[config.mk]
export PLATFORM = asap7
export DESIGN_NAME = addr_decoder_cfg_loader
export DESIGN_NICKNAME = d
export VERILOG_FILES = /design/src/rtl/addr_decoder_cfg_loader.sv
export SDC_FILE = /design/constraint.sdc
export NUM_CORES = 1
export LEC_CHECK = 0
export ABC_AREA = 1
export BUFFER_PORTS_ARGS = -buffer_cell BUFx2_ASAP7_75t_R
export CAP_MARGIN = 20
export CORE_ASPECT_RATIO = 1.5
export CORE_MARGIN = 0.5
export CORE_UTILIZATION = 45
export CORNER = TC
export DETAILED_ROUTE_END_ITERATION = 12
export PLACE_DENSITY = 0.66
export SYNTH_ARGS = -nofsm -noshare
export SYNTH_HDL_FRONTEND = slang
export SYNTH_SLANG_ARGS = --single-unit
[constraint.sdc]
# times in ps, capacitances in fF
create_clock -name cfg_clk -period 1020 [get_ports cfg_clk]
set_clock_uncertainty 20 [all_clocks]
set_input_delay 51 -clock cfg_clk [delete_from_list [all_inputs] [get_ports cfg_clk]]
set_output_delay 51 -clock cfg_clk [all_outputs]
set_load 3 [all_outputs]
[src/rtl/addr_decoder_cfg_loader.sv]
// Framed byte-stream loader for the address decoder configuration store.
// Frames (A5, ADDR, LEN, data..., CSUM) are buffered and checksum-verified
// before being replayed as consecutive byte writes on the cfg_we port.
module addr_decoder_cfg_loader #(
    parameter int unsigned CFG_SPACE = 160,
    parameter int unsigned MAX_LEN   = 32
) (
    input  logic       cfg_clk,
    input  logic       rst_n,
    input  logic       in_valid,
    input  logic [7:0] in_data,
    output logic       in_ready,
    output logic       cfg_we,
    output logic [7:0] cfg_addr,
    output logic [7:0] cfg_wdata,
    output logic       busy,
    output logic       done,
    output logic       err,
    output logic [1:0] err_code
);

    localparam int unsigned BYTE_W = 8;
    localparam int unsigned IDX_W  = (MAX_LEN > 1) ? $clog2(MAX_LEN) : 1;
    localparam logic [BYTE_W:0]   CFG_SPACE_W = 9'(CFG_SPACE);
    localparam logic [BYTE_W-1:0] MAX_LEN_B   = 8'(MAX_LEN);
    localparam logic [BYTE_W-1:0] SYNC_BYTE   = 8'hA5;
    localparam logic [1:0] ERR_LEN   = 2'd1;
    localparam logic [1:0] ERR_RANGE = 2'd2;
    localparam logic [1:0] ERR_CSUM  = 2'd3;

    typedef enum logic [2:0] {
        S_IDLE, S_ADDR, S_LEN, S_DATA, S_CSUM, S_COMMIT
    } state_t;

    state_t state_q, state_nxt;

    logic [BYTE_W-1:0] addr_q, addr_nxt;
    logic [BYTE_W-1:0] len_q, len_nxt;
    logic [BYTE_W-1:0] sum_q, sum_nxt;
    logic [BYTE_W-1:0] cnt_q, cnt_nxt;

    logic              in_ready_nxt, cfg_we_nxt, busy_nxt, done_nxt, err_nxt;
    logic [BYTE_W-1:0] cfg_addr_nxt, cfg_wdata_nxt;
    logic [1:0]        err_code_nxt;

    logic              buf_we_c;
    logic [BYTE_W-1:0] pay_mem [MAX_LEN];

    logic              accept_c;
    logic [BYTE_W:0]   range_sum_c;
    logic [BYTE_W-1:0] sum_add_c;

    assign accept_c    = in_valid && in_ready;
    assign range_sum_c = {1'b0, addr_q} + {1'b0, in_data};
    assign sum_add_c   = sum_q + in_data;

    // State and datapath registers, outputs included
    always_ff @(posedge cfg_clk or negedge rst_n) begin
        if (!rst_n) begin
            state_q   <= S_IDLE;
            addr_q    <= '0;
            len_q     <= '0;
            sum_q     <= '0;
            cnt_q     <= '0;
            in_ready  <= 1'b0;
            cfg_we    <= 1'b0;
            cfg_addr  <= '0;
            cfg_wdata <= '0;
            busy      <= 1'b0;
            done      <= 1'b0;
            err       <= 1'b0;
            err_code  <= '0;
        end else begin
            state_q   <= state_nxt;
            addr_q    <= addr_nxt;
            len_q     <= len_nxt;
            sum_q     <= sum_nxt;
            cnt_q     <= cnt_nxt;
            in_ready  <= in_ready_nxt;
            cfg_we    <= cfg_we_nxt;
            cfg_addr  <= cfg_addr_nxt;
            cfg_wdata <= cfg_wdata_nxt;
            busy      <= busy_nxt;
            done      <= done_nxt;
            err       <= err_nxt;
            err_code  <= err_code_nxt;
        end
    end

    // Payload buffer; never cleared, only indices below LEN are replayed
    always_ff @(posedge cfg_clk) begin
        if (buf_we_c) begin
            pay_mem[cnt_q[IDX_W-1:0]] <= in_data;
        end
    end

    // Frame parser, checks and commit sequencer
    always_comb begin
        state_nxt     = state_q;
        addr_nxt      = addr_q;
        len_nxt       = len_q;
        sum_nxt       = sum_q;
        cnt_nxt       = cnt_q;
        cfg_we_nxt    = 1'b0;
        cfg_addr_nxt  = cfg_addr;
        cfg_wdata_nxt = cfg_wdata;
        done_nxt      = 1'b0;
        err_nxt       = 1'b0;
        err_code_nxt  = err_code;
        buf_we_c      = 1'b0;

        case (state_q)
            S_IDLE: begin
                if (accept_c && in_data == SYNC_BYTE) begin
                    state_nxt = S_ADDR;
                end
            end
            S_ADDR: begin
                if (accept_c) begin
                    addr_nxt  = in_data;
                    sum_nxt   = in_data;
                    state_nxt = S_LEN;
                end
            end
            S_LEN: begin
                if (accept_c) begin
                    len_nxt = in_data;
                    sum_nxt = sum_add_c;
                    if (in_data == '0 || in_data > MAX_LEN_B) begin
                        err_nxt      = 1'b1;
                        err_code_nxt = ERR_LEN;
                        state_nxt    = S_IDLE;
                    end else if (range_sum_c > CFG_SPACE_W) begin
                        err_nxt      = 1'b1;
                        err_code_nxt = ERR_RANGE;
                        state_nxt    = S_IDLE;
                    end else begin
                        cnt_nxt   = '0;
                        state_nxt = S_DATA;
                    end
                end
            end
            S_DATA: begin
                if (accept_c) begin
                    buf_we_c = 1'b1;
                    sum_nxt  = sum_add_c;
                    cnt_nxt  = 8'(cnt_q + 8'd1);
                    if (8'(cnt_q + 8'd1) == len_q) begin
                        state_nxt = S_CSUM;
                    end
                end
            end
            S_CSUM: begin
                if (accept_c) begin
                    if (sum_add_c != '0) begin
                        err_nxt      = 1'b1;
                        err_code_nxt = ERR_CSUM;
                        state_nxt    = S_IDLE;
                    end else begin
                        cnt_nxt   = '0;
                        state_nxt = S_COMMIT;
                    end
                end
            end
            S_COMMIT: begin
                if (cnt_q < len_q) begin
                    cfg_we_nxt    = 1'b1;
                    cfg_addr_nxt  = 8'(addr_q + cnt_q);
                    cfg_wdata_nxt = pay_mem[cnt_q[IDX_W-1:0]];
                    cnt_nxt       = 8'(cnt_q + 8'd1);
                end else begin
                    done_nxt  = 1'b1;
                    state_nxt = S_IDLE;
                end
            end
            default: begin
                state_nxt = S_IDLE;
            end
        endcase

        in_ready_nxt = (state_nxt != S_COMMIT);
        busy_nxt     = (state_nxt != S_IDLE);
    end

endmodule

; ---- Yosys cells after proc, flatten, opt, wreduce, memory -nomap -nowiden
; Memory sizes are Yosys's and may differ from the RTL's. A register that Yosys moved wholly into a read port is not among the register bits.
; Cells that the tools add are included.
[word_totals]
regBits = 50
mem_bits_rw = 256
wordCells = 99
mem_count = 1
[classes]
addsub = 4
magnitude_cmp = 3
n_eq_ne = 19
muxes = 42
reduce_logical = 18
[memory_table]
columns = memory, words, width, rd, rd_clocked_by_memory_dff, wr, line
row1 = pay_mem, 32, 8, 1, 1, 1, 47  ; logic [BYTE_W-1:0] pay_mem [MAX_LEN];
[ops]
columns = cell, count
row1 = two-way mux 8 bit, 9
row2 = one-hot mux 8 bit (4 select lines), 1
row3 = two-way mux 3 bit, 8
row4 = "!= test 2 bit, second input constant", 9
row5 = one-hot mux 3 bit (6 select lines), 1
row6 = adder 8 bit, 2
row7 = one-hot mux 8 bit (2 select lines), 1
row8 = two-way mux 2 bit, 7
row9 = two-way mux 1 bit, 13
row10 = adder 8 x 8 -> 9 bit, 1
row11 = "> comparator 9 x 8 -> 1 bit, second input constant", 1
row12 = "adder 8 x 1 -> 8 bit, second input constant", 1
row13 = equality test 8 bit, 1
row14 = "equality test 8 bit, second input constant", 1
row15 = "> comparator 8 x 6 -> 1 bit, second input constant", 1
row16 = zero test 8 bit, 1
row17 = < comparator 8 bit, 1
row18 = AND reduction 8 bit, 1
row19 = nonzero test 8 bit, 1
row20 = "equality test 3 x 2 -> 1 bit, second input constant", 2
row21 = "equality test 3 bit, second input constant", 2
row22 = "!= test 3 bit, second input constant", 2
row23 = AND reduction 2 bit, 3
row24 = AND reduction 5 bit, 1
row25 = 13 further kinds, 15

; ---- Longest topological paths before layout
; Gate-level depths: netlist (run 1).
[depth]
depth_word = 7
ltp_mapped = 16
mapped_depth_nobuf = 15

; ---- Worst setup path after synthesis (run 1)
; Ideal clock, no wire load.
[synth_timing]
path_type = flip-flop to flip-flop
start = register cnt_q[1]
end = register cfg_addr[7]
t_arrival_ps = 375.9
required_time_ps = 980.6
setup_slack_ps = 604.7
path_stages_with_launch = 14
path_buffers = 0
period_less_slack_ps = 415.3
path_cell_list = DFFASRHQNx1 > INVx2 > FAx1 > INVx1 > FAx1 > INVx1 > FAx1 > INVx1 > FAx1 > INVx1 > FAx1 > FAx1 > XOR2x2 > AO21x1
[synth_via]
elab_chain_len = 2
elab_cells_between_ends = 3
classes_between = 1 x add/sub / 1 x order compare / 1 x reduce/logical
[synth_lines]
columns = element, line
row1 = "start, declared", 40  ; logic [BYTE_W-1:0] cnt_q, cnt_nxt;
row2 = "start signal, assigned", 78  ; cnt_q <= cnt_nxt;
row3 = < comparator 8 bit, 166  ; if (cnt_q < len_q) begin
row4 = AND reduction 2 bit (no source line), n/a
row5 = "end signal, assigned", 81  ; cfg_addr <= cfg_addr_nxt;
row6 = "end, declared", 14  ; output logic [7:0] cfg_addr,
; Several ways; a longest one is shown, not always the timed one.
; A chain may end at the register's enable or synchronous reset.

; ---- Worst setup path after layout (run 1)
[layout_timing]
start = register cnt_q[0]
end = register cfg_wdata[6], read port of pay_mem
[layout_via]
elab_chain_len = 2
[layout_lines]
columns = element, line
row1 = < comparator 8 bit, 166
row2 = AND reduction 2 bit (no source line), n/a
row3 = "end, declared", 15  ; output logic [7:0] cfg_wdata,
; Several ways; a longest one is shown, not always the timed one.

==> run summary, run 1 <==
The run finished, with violations left. The final reports fail on negative hold slack. The port buffer count is 33. Synthesis handed over a netlist of between 1500 and 2000 instances. The buffering stage count on the worst path with inverters included came out at 3. The synthesized netlist devotes between 20% and 30% of its cell area to compound gates. The cell depth of the worst flop-to-flop path is 9. The most common library cell in the layout ignoring fill and taps is DFFHQNx1_ASAP7_75t_R. TritonCTS built the clock tree. The die boundary width came out at 19.6 um.

The total inserted antenna cells came out at 0. The cell that appears most often on the critical path is INVx2_ASAP7_75t_R. The arrival time at the worst endpoint came out at 657 ps. The worst-skew pair later-pin latency came out at 89 ps. The synthesis warning total came out at 1. The number of gates resized after CTS is 0. The total power per unit cell area came out at 2700 nW/um2. The sequential share of the synthesized area came out at 41.5%. Across all register-to-register paths, the minimum setup slack is 416 ps. The final count of pins violating max slew came out at 0.

The final count of hold timing violations was 1. The start-to-end type of the worst setup path is reg -> reg. After synthesis, the largest family of logic cells by area is compound AO/OA/AOI/OAI gates. The vertical die dimension came out at 28.9 um. In this run the critical register-to-register path is launched from cnt_q[0].

The worst setup path is launched from a flop. The number of sinks on the clock net came out at 314. The worst hold path belongs to the class in -> async.

The area share of xor/xnor cells in the synthesized design is 2.58%. Setup repair after global routing left no endpoint under its margin. The area overhead of the layout relative to synthesis is 4.57%. The number of maximum-capacitance constraint violations came out at 0. The area of the core is 515 um2.

Headroom to the max-slew limit came out at 26.6%. The sequential standard cell area came out at 96.6 um2. The fraction of the mapped netlist area in simple logic gates came out at 20.2%.

The global-route wire length before repair is around 7800 um. The start point of the critical path is cnt_q[0]. The share of post-route cells with drive strength above 1 came out at 14.9%. The overall track demand over capacity in global routing is 11.0%. In the layout the commonest cells are 256 x DFFHQNx1_ASAP7_75t_R, 250 x INVx1_ASAP7_75t_R, 249 x NOR2x1_ASAP7_75t_R, 215 x AO21x1_ASAP7_75t_R, 149 x NAND2x1_ASAP7_75t_R. The number of distinct standard cells referenced by the synthesized netlist came out at 46. The total overflow reported by the global router is 0. The number of vias in the routed layout is 15400. The per-cell via count in the routed design is 7.62.

Prior to clock tree synthesis, the placed netlist has a worst setup slack of 436 ps. The synthesized netlist occupies a cell area of 233 um2. On the worst path, the slowest cell contributes a delay of 121 ps. The shortest period the worst path allows is roughly 600 ps. The count of standard-cell rows came out at 103. The share of the clock period used by the worst path came out at 59.2%. For the pin with the worst max-slew slack, the measured transition is 235 ps. The final HPWL from detailed placement is between 3000 and 4000 um. Each instance of the synthesized netlist takes up on average around 0.13 um2. The setup total negative slack is 0 ps.

The weighted congestion at the end of routability-driven global placement is ~0.58. The via count of the first global-routing pass is 13900. The detail-routed net length per standard cell is 2.57 um. The number of buffers created by CTS came out at 17. The minimum setup slack in the final design came out at around 420 ps. In this run the number of H-tree levels came out at 1.

The area used by multi-input combinational logic is 115 um2. The worst path required time is 1073 ps. The post-synthesis register bit count came out at 314. In this run the clock root is driven by a BUFx8_ASAP7_75t_R. In this run the count of I/O pins placed on the die edge is 34. The total length of routed wires is 5190 um.

The total leakage power is 229 nW. The total of endpoints with negative setup slack in the final report came out at 0. The post-synthesis share of cell area spent on full adders, half adders and majority gates came out at 0.951%. The number of optimization iterations in the first detailed-route pass came out at 4.

Entering global routing, the biggest net connects 68 pins. The number of nets in the layout is approximately 1800. The signal on the critical path passes through INVx2 -> NOR2x1 -> INVx2 -> BUFx3 -> OAI22x1 -> AO221x1 -> AOI22x1 -> AND4x1 -> AOI21x1. The area fraction of the dominant cell type after synthesis came out at between 30% and 40%. Among cell families on the critical path, the largest total delay comes from buffers and inverters. Clock-pin slew was measured on the worst setup and hold paths at 24 ps. The floorplan step defined a die boundary enclosing 565 um2. The worst setup path is captured at a flop. The highest achievable clock rate is ~1700 MHz.

The residual antenna-violating net count after detailed routing is 0. The DRC violations left is 0. The starting density of the core came out at 45.2%. The tightest hold path in the finished design has a slack of -3.31 ps. The filler cells instantiated in the layout total between 2000 and 3000. DFFHQNx1_ASAP7_75t_R takes more of the synthesized area than any other cell.

By area the synthesized netlist is led by DFFHQNx1_ASAP7_75t_R 32%, DFFASRHQNx1_ASAP7_75t_R 9.4%, NOR2x1_ASAP7_75t_R 9.3%. The number of design-rule violations left by the first detailed-router iteration came out at 428. The post-CTS setup buffer count came out at 0. The highest-delay cell along the critical path is INVx2_ASAP7_75t_R. The maximum vdd ir drop came out at roughly 1.3 mV. The critical-path maximum fanout is 24. The number of buffers between clock root and the deepest sink is 3. The worst register-to-register path ends at cfg_wdata[6].
[cell families (layout without fill, tap and decap cells)]
| group | count (synthesis) | count (layout) |
|---|---|---|
| AND/OR/NAND/NOR | 505 | 505 |
| other | 1 | 58 |
| adder cells (fa/ha/maj) | 13 | 13 |
| XOR/XNOR | 37 | 37 |
| AO/OA/AOI/OAI | 538 | 538 |
| buffers and inverters | 381 | 344 |
| flip-flops | 314 | 314 |
[cell type report]
| cell class | count | share of cell area, % |
|---|---|---|
| Multi-Input combinational cell | 1093 | 47.2 |
| Sequential cell | 314 | 39.7 |
| Inverter | 270 | 5.03 |
| Clock buffer | 27 | 3.08 |
| Tap cell | 206 | 2.47 |
| Timing Repair Buffer | 45 | 1.40 |
| Tie cell | 58 | 1.04 |
| Clock inverter | 2 | 0.0838 |
[report_power, final]
group          total [mW]  leakage, nW  internal, mW  switching (mW)
clock               0.287         12.0         0.157           0.130
combinational      0.0293          153       0.00738          0.0218
sequential          0.341         64.9         0.341        0.000520
total               0.658          229         0.506           0.152
[flip-flops by register name (all words and copies together) (netlist names)]
register / flops
err_code: 2
busy: 1
addr_q: 8
len_q: 8
cfg_we: 1
cfg_wdata: 8
err: 1
cfg_addr: 8
cnt_q: 8
sum_q: 8
pay_mem: 256
done: 1
in_ready: 1
state_q: 3
[worst max-delay path by stage]
stage / to / slack, ps / depth (start not counted)
floorplan: cfg_addr[7] / 605 / 13
global route: cfg_wdata[7] / 401 / 9
detailed placement: cfg_wdata[7] / 436 / 9
finish: cfg_wdata[6] / 416 / 9
CTS: cfg_wdata[7] / 428 / 9
global placement: cfg_wdata[7] / 441 / 9
[worst reg2reg max path, stage delays in order, from the launching register on]
cell	delay, ps
DFFASRHQNx1_ASAP7_75t_R	97
INVx2_ASAP7_75t_R	34
NOR2x1_ASAP7_75t_R	76
INVx2_ASAP7_75t_R	133
BUFx3_ASAP7_75t_R	76
OAI22x1_ASAP7_75t_R	45
AO221x1_ASAP7_75t_R	38
AOI22x1_ASAP7_75t_R	23
AND4x1_ASAP7_75t_R	40
AOI21x1_ASAP7_75t_R	10
[per-stage QoR]
| step | cell area (um2) | hold WS, ps | std cells | util (%) | power [mW] |
|---|---|---|---|---|---|
| 6_report | 244 | -3.31 | 2015 | 47.3 | 0.658 |
| 3_3_place_gp | 236 | 37.3 | 1983 | 45.8 | 0.383 |
| 5_1_grt | 244 | 0.826 | 2015 | 47.3 | 0.670 |
| 4_1_cts | 244 | 3.31 | 2015 | 47.3 | 0.660 |
| 2_1_floorplan | 236 | 9.84 | 1846 | - | 0.378 |
| 3_5_place_dp | 236 | 37.6 | 1983 | 45.8 | 0.383 |
[cell usage after synthesis, drive strengths merged]
master / n
FA: 7
AND2: 19
OAI21: 34
OA22: 1
INV: 270
DFFHQN: 256
AO221: 64
AND5: 1
TIEHI: 1
NAND3: 15
NOR3: 1
AND4: 9
NOR2: 257
AO22: 20
BUF: 111
AOI22: 36
AOI21: 27
NAND2: 165
MAJ: 6
XOR2: 19
OR2: 2
AND3: 30
AO21: 216
OAI22: 47
AO32: 3
XNOR2: 18
OR4: 1
OR3: 5
OA21: 90
DFFASRHQN: 58
[timing repair]
| action | CTS | global route |
|---|---|---|
| hold buffers | 3 | 0 |
| endpoints found under the setup margin | 0 | 0 |
| endpoints found under the hold margin | 32 | 0 |
[layer usage]
layer	track usage, %	vias to the layer above	wire, um
M1	-	5788	-
M2	23.3	8731	1820
M3	26.2	735	2880
M4	1.14	99	337
M5	2.21	0	142
M6	0	0	0
M7	0	-	0
No activity file was read; power rests on OpenSTA's default activity.
==> run 2: changes to the inputs <==
Settings changed: PLACE_DENSITY 0.66 to 0.68.
Clock period 1020 ps to 515 ps, I/O delays scaled along.
==> run 2 against run 1 <==
Against the previous run:
- clock power up 86%
- register-to-register slack worse by 360 ps
- sequential power up 98%
- combinational power up 120%
- setup slack worse by 360 ps
- wire length down 2.7%
- first-iteration DRC count down 12%
- sequential share of layout area down 0.70 points
- power up 94%
- highest routed layer unchanged
- clock-buffer cell count down 4
- the flow now finishes without violations
- die area unchanged
==> run summary, run 2 (synthesis results as in run 1) <==
The run finished with clean final reports. The overall track demand over capacity in global routing came out at a little over a tenth. The per-cell via count in the routed design is 7.42. After detailed routing, the number of remaining DRC violations is 0. Port buffering added 33 buffers. In this run the number of H-tree levels came out at 1.

The number of optimization iterations in the first detailed-route pass came out at 4. The number of sinks on the clock net came out at 314. STA classifies the critical path startpoint as a flop. The number of I/O pins is 34. At the pin with the least slew margin, the transition time is just over 200 ps. The filler cells instantiated in the layout total 2525. The arrival time at the worst endpoint is 506 ps.

In this run the core area contains 103 standard-cell rows. For flop-to-flop paths, the worst setup slack is around 60 ps. The number of buffers between clock root and the deepest sink came out at 3. The core region is between 500 and 600 um2.

The weighted congestion at the end of routability-driven global placement is ~0.57. The die is 28.9 um tall. Relative to the synthesized area, the layout overhead comes to 6.46%. The worst relative slew slack is 37.2%. The highest achievable clock rate came out at 2200 MHz.

In this run the static leakage power is 236 nW. 0 antenna diodes ended up in the layout. The total of endpoints with negative setup slack in the final report came out at 0. The number of maximum-capacitance constraint violations came out at 0. For this configuration, the core starts out at a cell density of 45.2%. The setup total negative slack is 0 ps. The via count of the first global-routing pass came out at approximately 14000.

The detail-routed net length per standard cell came out at 2.44 um. The floorplan step defined a die boundary enclosing 565 um2. The worst path required time is 565 ps. The number of buffers created by CTS is 17. The global-route wire length before repair is about 7700 um. The most common library cell in the layout ignoring fill and taps is DFFHQNx1_ASAP7_75t_R. The critical path in this run is classified as reg -> reg.

The total length of routed wires is 5050 um. The final count of pins violating max slew came to 0. The worst-skew pair later-pin latency is 90 ps.

The wire-length estimate of the detail-placed layout is 3410 um. For this design the ratio of total power to cell area is 5140 nW/um2. The count of nets left with antenna violations once routing finished came out at 0.

The number of nets in the layout is 1868. The die boundary width is a little under 20 um. The maximum vdd ir drop is 2.87 mV.

The routed layout has 15300 vias. The number of design-rule violations left by the first detailed-router iteration came out at approximately 380. The shortest period the worst path allows is 455 ps. In this run the clock root is driven by a BUFx8_ASAP7_75t_R.

At the end of the flow the core is filled with cells to 48.2%. The number of gates resized after CTS came out at 0. Of the available clock period, the critical path in the final layout requires between 80% and 90%. The critical path capture point type is a flop. The TritonCTS clock tree is done.

Setup repair after global routing left no endpoint under its margin. The share of post-route cells with drive strength above 1 came out at 17.3%. The number of flip-flops in the largest register came out at around 260. Leaving out fill and tap cells, the most frequent cells in the layout are 256 x DFFHQNx1_ASAP7_75t_R, 250 x INVx1_ASAP7_75t_R, 249 x NOR2x1_ASAP7_75t_R, 215 x AO21x1_ASAP7_75t_R, 149 x NAND2x1_ASAP7_75t_R. The classification of the worst-slack hold path is in -> reg. The pin count of the biggest net entering global routing came out at 65.

The total overflow reported by the global router is 0. The clock transition at the registers of the reported paths is 27 ps. The post-CTS setup buffer count is 0.

In this run the worst path has a maximum fanout of 26. The final count of hold timing violations is 0.
[run 2: stage by stage]
stage               power [mW]  worst slack [ps]  area (um2)  hold slack [ps]  cells
CTS                       1.28              55.9         248            0.703   2065
global placement         0.761              63.8         238             37.1   2010
detailed placement       0.761              57.8         238             37.7   2010
finish                    1.27              59.5         248             1.85   2066
floorplan                0.749              99.7         236            -15.4   1846
global route              1.30              45.8         248             2.51   2066
[run 2: path summary, 6_finish.rpt]
check | start | end | cells after the start
max | cnt_q[0] | busy | 13
min | in_data[5] | pay_mem[11][5] | 4
max reg2reg | cnt_q[0] | busy | 13
min reg2reg | cfg_addr[0] | cfg_addr[0] | 1
max in group asynchronous | rst_n | sum_q[3] | 6
min in group asynchronous | rst_n | cfg_wdata[2] | 7
[run 2: area by class of cell]
class | instances | area (um2) | area share, %
Multi-Input combinational cell | 1093 | 115 | 46.4
Sequential cell | 314 | 96.6 | 39.0
Inverter | 270 | 12.2 | 4.94
Timing Repair Buffer | 96 | 7.81 | 3.15
Clock buffer | 23 | 6.40 | 2.58
Tap cell | 206 | 6.01 | 2.42
Tie cell | 58 | 2.54 | 1.02
Clock inverter | 6 | 1.30 | 0.523
[run 2: what timing repair did]
action,CTS,global route
hold endpoints to repair,140,1
hold buffers,26,1
endpoints found under the setup margin,0,0
[run 2: per-layer routing]
metal / wire length [um] / GRT usage, % / part of all wire (%) / up-vias
M6: 0 / 0 / 0 / 0
M2: 1810 / 23.6 / 36 / 8701
M7: 0 / 0 / 0 / -
M4: 337 / 1.05 / 6.7 / 59
M1: - / - / - / 5890
M3: 2820 / 25.2 / 56 / 679
M5: 81 / 1.55 / 1.6 / 0
[run 2: worst max-delay path, stage by stage (launching register included)]
cell	delay, ps
DFFASRHQNx1_ASAP7_75t_R	64
BUFx3_ASAP7_75t_R	33
NOR2x2_ASAP7_75t_R	54
INVx4_ASAP7_75t_R	59
XOR2x2_ASAP7_75t_R	54
NAND2x1_ASAP7_75t_R	10
NOR2x1_ASAP7_75t_R	12
NAND2x1_ASAP7_75t_R	13
NOR2x1_ASAP7_75t_R	18
AND3x1_ASAP7_75t_R	29
NOR2x1_ASAP7_75t_R	18
NAND2x2_ASAP7_75t_R	18
NOR2x2_ASAP7_75t_R	16
NAND2x2_ASAP7_75t_R	12
[run 2: where the power goes]
group / total (mW) / internal, mW / switching (mW)
logic: 0.0639 / 0.0183 / 0.0454
clock network: 0.535 / 0.272 / 0.263
registers: 0.676 / 0.674 / 0.000986
==> run 3: changes to the inputs <==
==> constraint.sdc (replaced) <==
# times in ps, capacitances in fF
create_clock -name cfg_clk -period 515 [get_ports cfg_clk]
set_clock_uncertainty 20 [all_clocks]
set_input_delay 51.5 -clock cfg_clk [delete_from_list [all_inputs] [get_ports cfg_clk]]
set_output_delay 51.5 -clock cfg_clk [all_outputs]
set_load 3 [all_outputs]
==> run 3 against run 2 <==
Against the previous run:
- clock-buffer cell count is 1 higher
- register-to-register slack improved by 5 ps
- utilization decreased by 0.50 points
- critical path type unchanged
==> run summary, run 3 (synthesis results as in run 1) <==
The final design instance area without fill came out at 245 um2. The signal on the critical path passes through INVx1 -> FAx1 -> INVx1 -> NAND3x2 -> AOI21x1 -> XOR2x1 -> NOR2x1 -> NAND2x1 -> NOR3x1 -> OAI21x1 -> OAI21x1 -> NAND2x2. The weighted congestion at the end of routability-driven global placement came out at about 0.63. The flow ran to the end, and the final reports show no timing, DRC or antenna violations.

The cell depth of the worst flop-to-flop path is 12. At the pin with the least slew margin, the transition time is 193 ps. The starting density of the core came out at 45.2%. After detailed routing, the average wire length per cell comes to 2.41 um.

The most common library cell in the layout ignoring fill and taps is DFFHQNx1_ASAP7_75t_R. STA puts the critical path data required time at 562 ps. The share of the clock period used by the worst path is between 80% and 90%.

The final count of hold timing violations is 0. In this run the critical register-to-register path is launched from sum_q[1]. The total leakage power is 233 nW. For the worst setup path, the data arrival time is 498 ps.

The worst setup path is of the reg -> reg kind. The total power per unit cell area is 4990 nW/um2. At the end of the flow, the number of nets in the layout was roughly 1900.

In the routed design, unresolved DRC markers number 0. In this run the core area contains slightly above 100 standard-cell rows. The final HPWL from detailed placement came out at about 3500 um. The area of the core came out at roughly 520 um2. The critical path capture point type is a flop. The largest stage delay on the critical path came out at 78 ps. The hold path endpoint is pay_mem[6][3]. The critical-path maximum fanout came out at 8.

The pin count of the biggest net entering global routing came out at 56. The number of gates resized after CTS came out at 0. The classification of the worst-slack hold path is in -> reg. The total length of routed wires is 4940 um. The total placed instance area came out at between 200 and 250 um2. The total overflow reported by the global router is 0. The setup total negative slack is 0 ps. The later pin in the worst-skew pair is clocked with a latency of around 89 ps. The nature of the critical path startpoint is a flop. The worst-case register-to-register setup slack came out at between 60 and 70 ps. The share of post-route cells with drive strength above 1 came out at about 17%.

The highest achievable clock rate came out at between 2000 and 2500 MHz. The via count of the first global-routing pass is roughly 14000. The minimum setup slack in the final design came out at 64.1 ps.

The area of the die is roughly 570 um2. The final count of pins violating max slew is 0. The per-cell via count in the routed design came out at 7.40. The clock transition at the registers of the reported paths came out at 23 ps. The depth of the CTS H-tree is 1.

The die boundary width came out at 19.6 um. The shortest period the worst path allows is 451 ps. TritonCTS built the clock tree. The number of flip-flops in the largest register is 256. In this run, CTS created clock tree buffers numbering 17. VDD sags by at most around 2.8 mV. The number of vias in the routed layout came out at between 15000 and 20000. The port buffer count came out at 33.

The global-route wire length before repair is 7510 um. The area overhead of the layout relative to synthesis came out at 5.36%. The number of design-rule violations left by the first detailed-router iteration is 289. The buffer type at the clock tree root is BUFx8_ASAP7_75t_R.

The number of buffers between clock root and the deepest sink came out at 3. The worst relative slew slack came out at 39.6%. The count of cells along the worst hold path is 2.

CTS saw 314 sinks. Hold is met by ~1.6 ps. 0 antenna diodes ended up in the layout.

Among all stages on the critical path, the largest delay is contributed by DFFASRHQNx1_ASAP7_75t_R. The number of I/O pins is 34. The startpoint identified for the worst hold timing path is in_data[3]. In this run the remaining antenna-violating nets after routing total 0.

The worst setup slack after placement came out at slightly above 70 ps. Setup repair after global routing left no endpoint under its margin. Across every metal layer, demand over resource in global routing totals 10.5%.

The number of maximum-capacitance constraint violations came out at 0. The number of optimization iterations in the first detailed-route pass is 4. The top cell types in the final layout, fill and taps aside, are 256 x DFFHQNx1_ASAP7_75t_R, 250 x INVx1_ASAP7_75t_R, 249 x NOR2x1_ASAP7_75t_R, 215 x AO21x1_ASAP7_75t_R, 149 x NAND2x1_ASAP7_75t_R. The filler cell count is around 2600. The vertical die dimension came out at 28.9 um.

The total of endpoints with negative setup slack in the final report is 0. The worst flop-to-flop path endpoint is cnt_q[4].
-- run 3: changes by cell type in the layout (fill, tap and decap cells not counted), sizes merged --
cell     previous run  this run
CKINVDC             3         0
BUF               119       106
INV               273       274
-- run 3: stage by stage --
step	std cells	utilization, %	power, mW
floorplan	1846	-	0.749
detailed placement	2011	46.3	0.760
CTS	2051	47.7	1.23
global route	2051	47.7	1.25
global placement	2011	46.3	0.759
finish	2051	47.7	1.23
-- run 3: worst max-delay path by stage --
stage	start	to	slack, ps	cells past startpoint
CTS	sum_q[1]	cnt_q[0]	68	12
detailed placement	cnt_q[1]	cfg_addr[7]	71	13
floorplan	cnt_q[1]	cfg_addr[7]	100	13
global placement	sum_q[1]	cnt_q[7]	74	12
global route	sum_q[1]	cnt_q[5]	49	12
finish	sum_q[1]	cnt_q[4]	64	12
-- run 3: worst max-delay path, delay by kind of cell, from the launching register on --
family          cells  cell delay [ps]
flops               1               78
fa+ha+maj           1               28
buf+inv             2               63
simple gates        5               93
compound gates      3              110
xor+xnor            1               32
-- run 3: cell type report --
type / instances / area [um2] / area share (%)
multi-input cells: 1093 / 115 / 46.9
tie cells: 58 / 2.54 / 1.03
well taps: 206 / 6.01 / 2.45
repair buffers: 82 / 6.69 / 2.73
clock buffers: 24 / 5.89 / 2.40
flip-flops and latches: 314 / 96.6 / 39.4
inverters: 270 / 12.2 / 4.99
clock inverters: 4 / 0.365 / 0.148
-- run 3: timing repair --
action / CTS / global route
hold buffers: 12 / 0
hold endpoints to repair: 52 / 0
setup endpoints to repair: 0 / 0
setup buffers: 0 / 0
-- run 3: where the power goes --
part | leakage [nW] | switching [mW] | total, mW | internal, mW
registers | 64.9 | 0.000994 | 0.677 | 0.676
clock network | 9.44 | 0.246 | 0.487 | 0.242
logic | 159 | 0.0441 | 0.0608 | 0.0165
-- run 3: metal layers --
metal  wire [um]  GRT usage, %
M2          1790          23.2
M3          2710          24.4
M4           326         0.993
M5            91          1.66
M6             0             0
M7            14         0.266
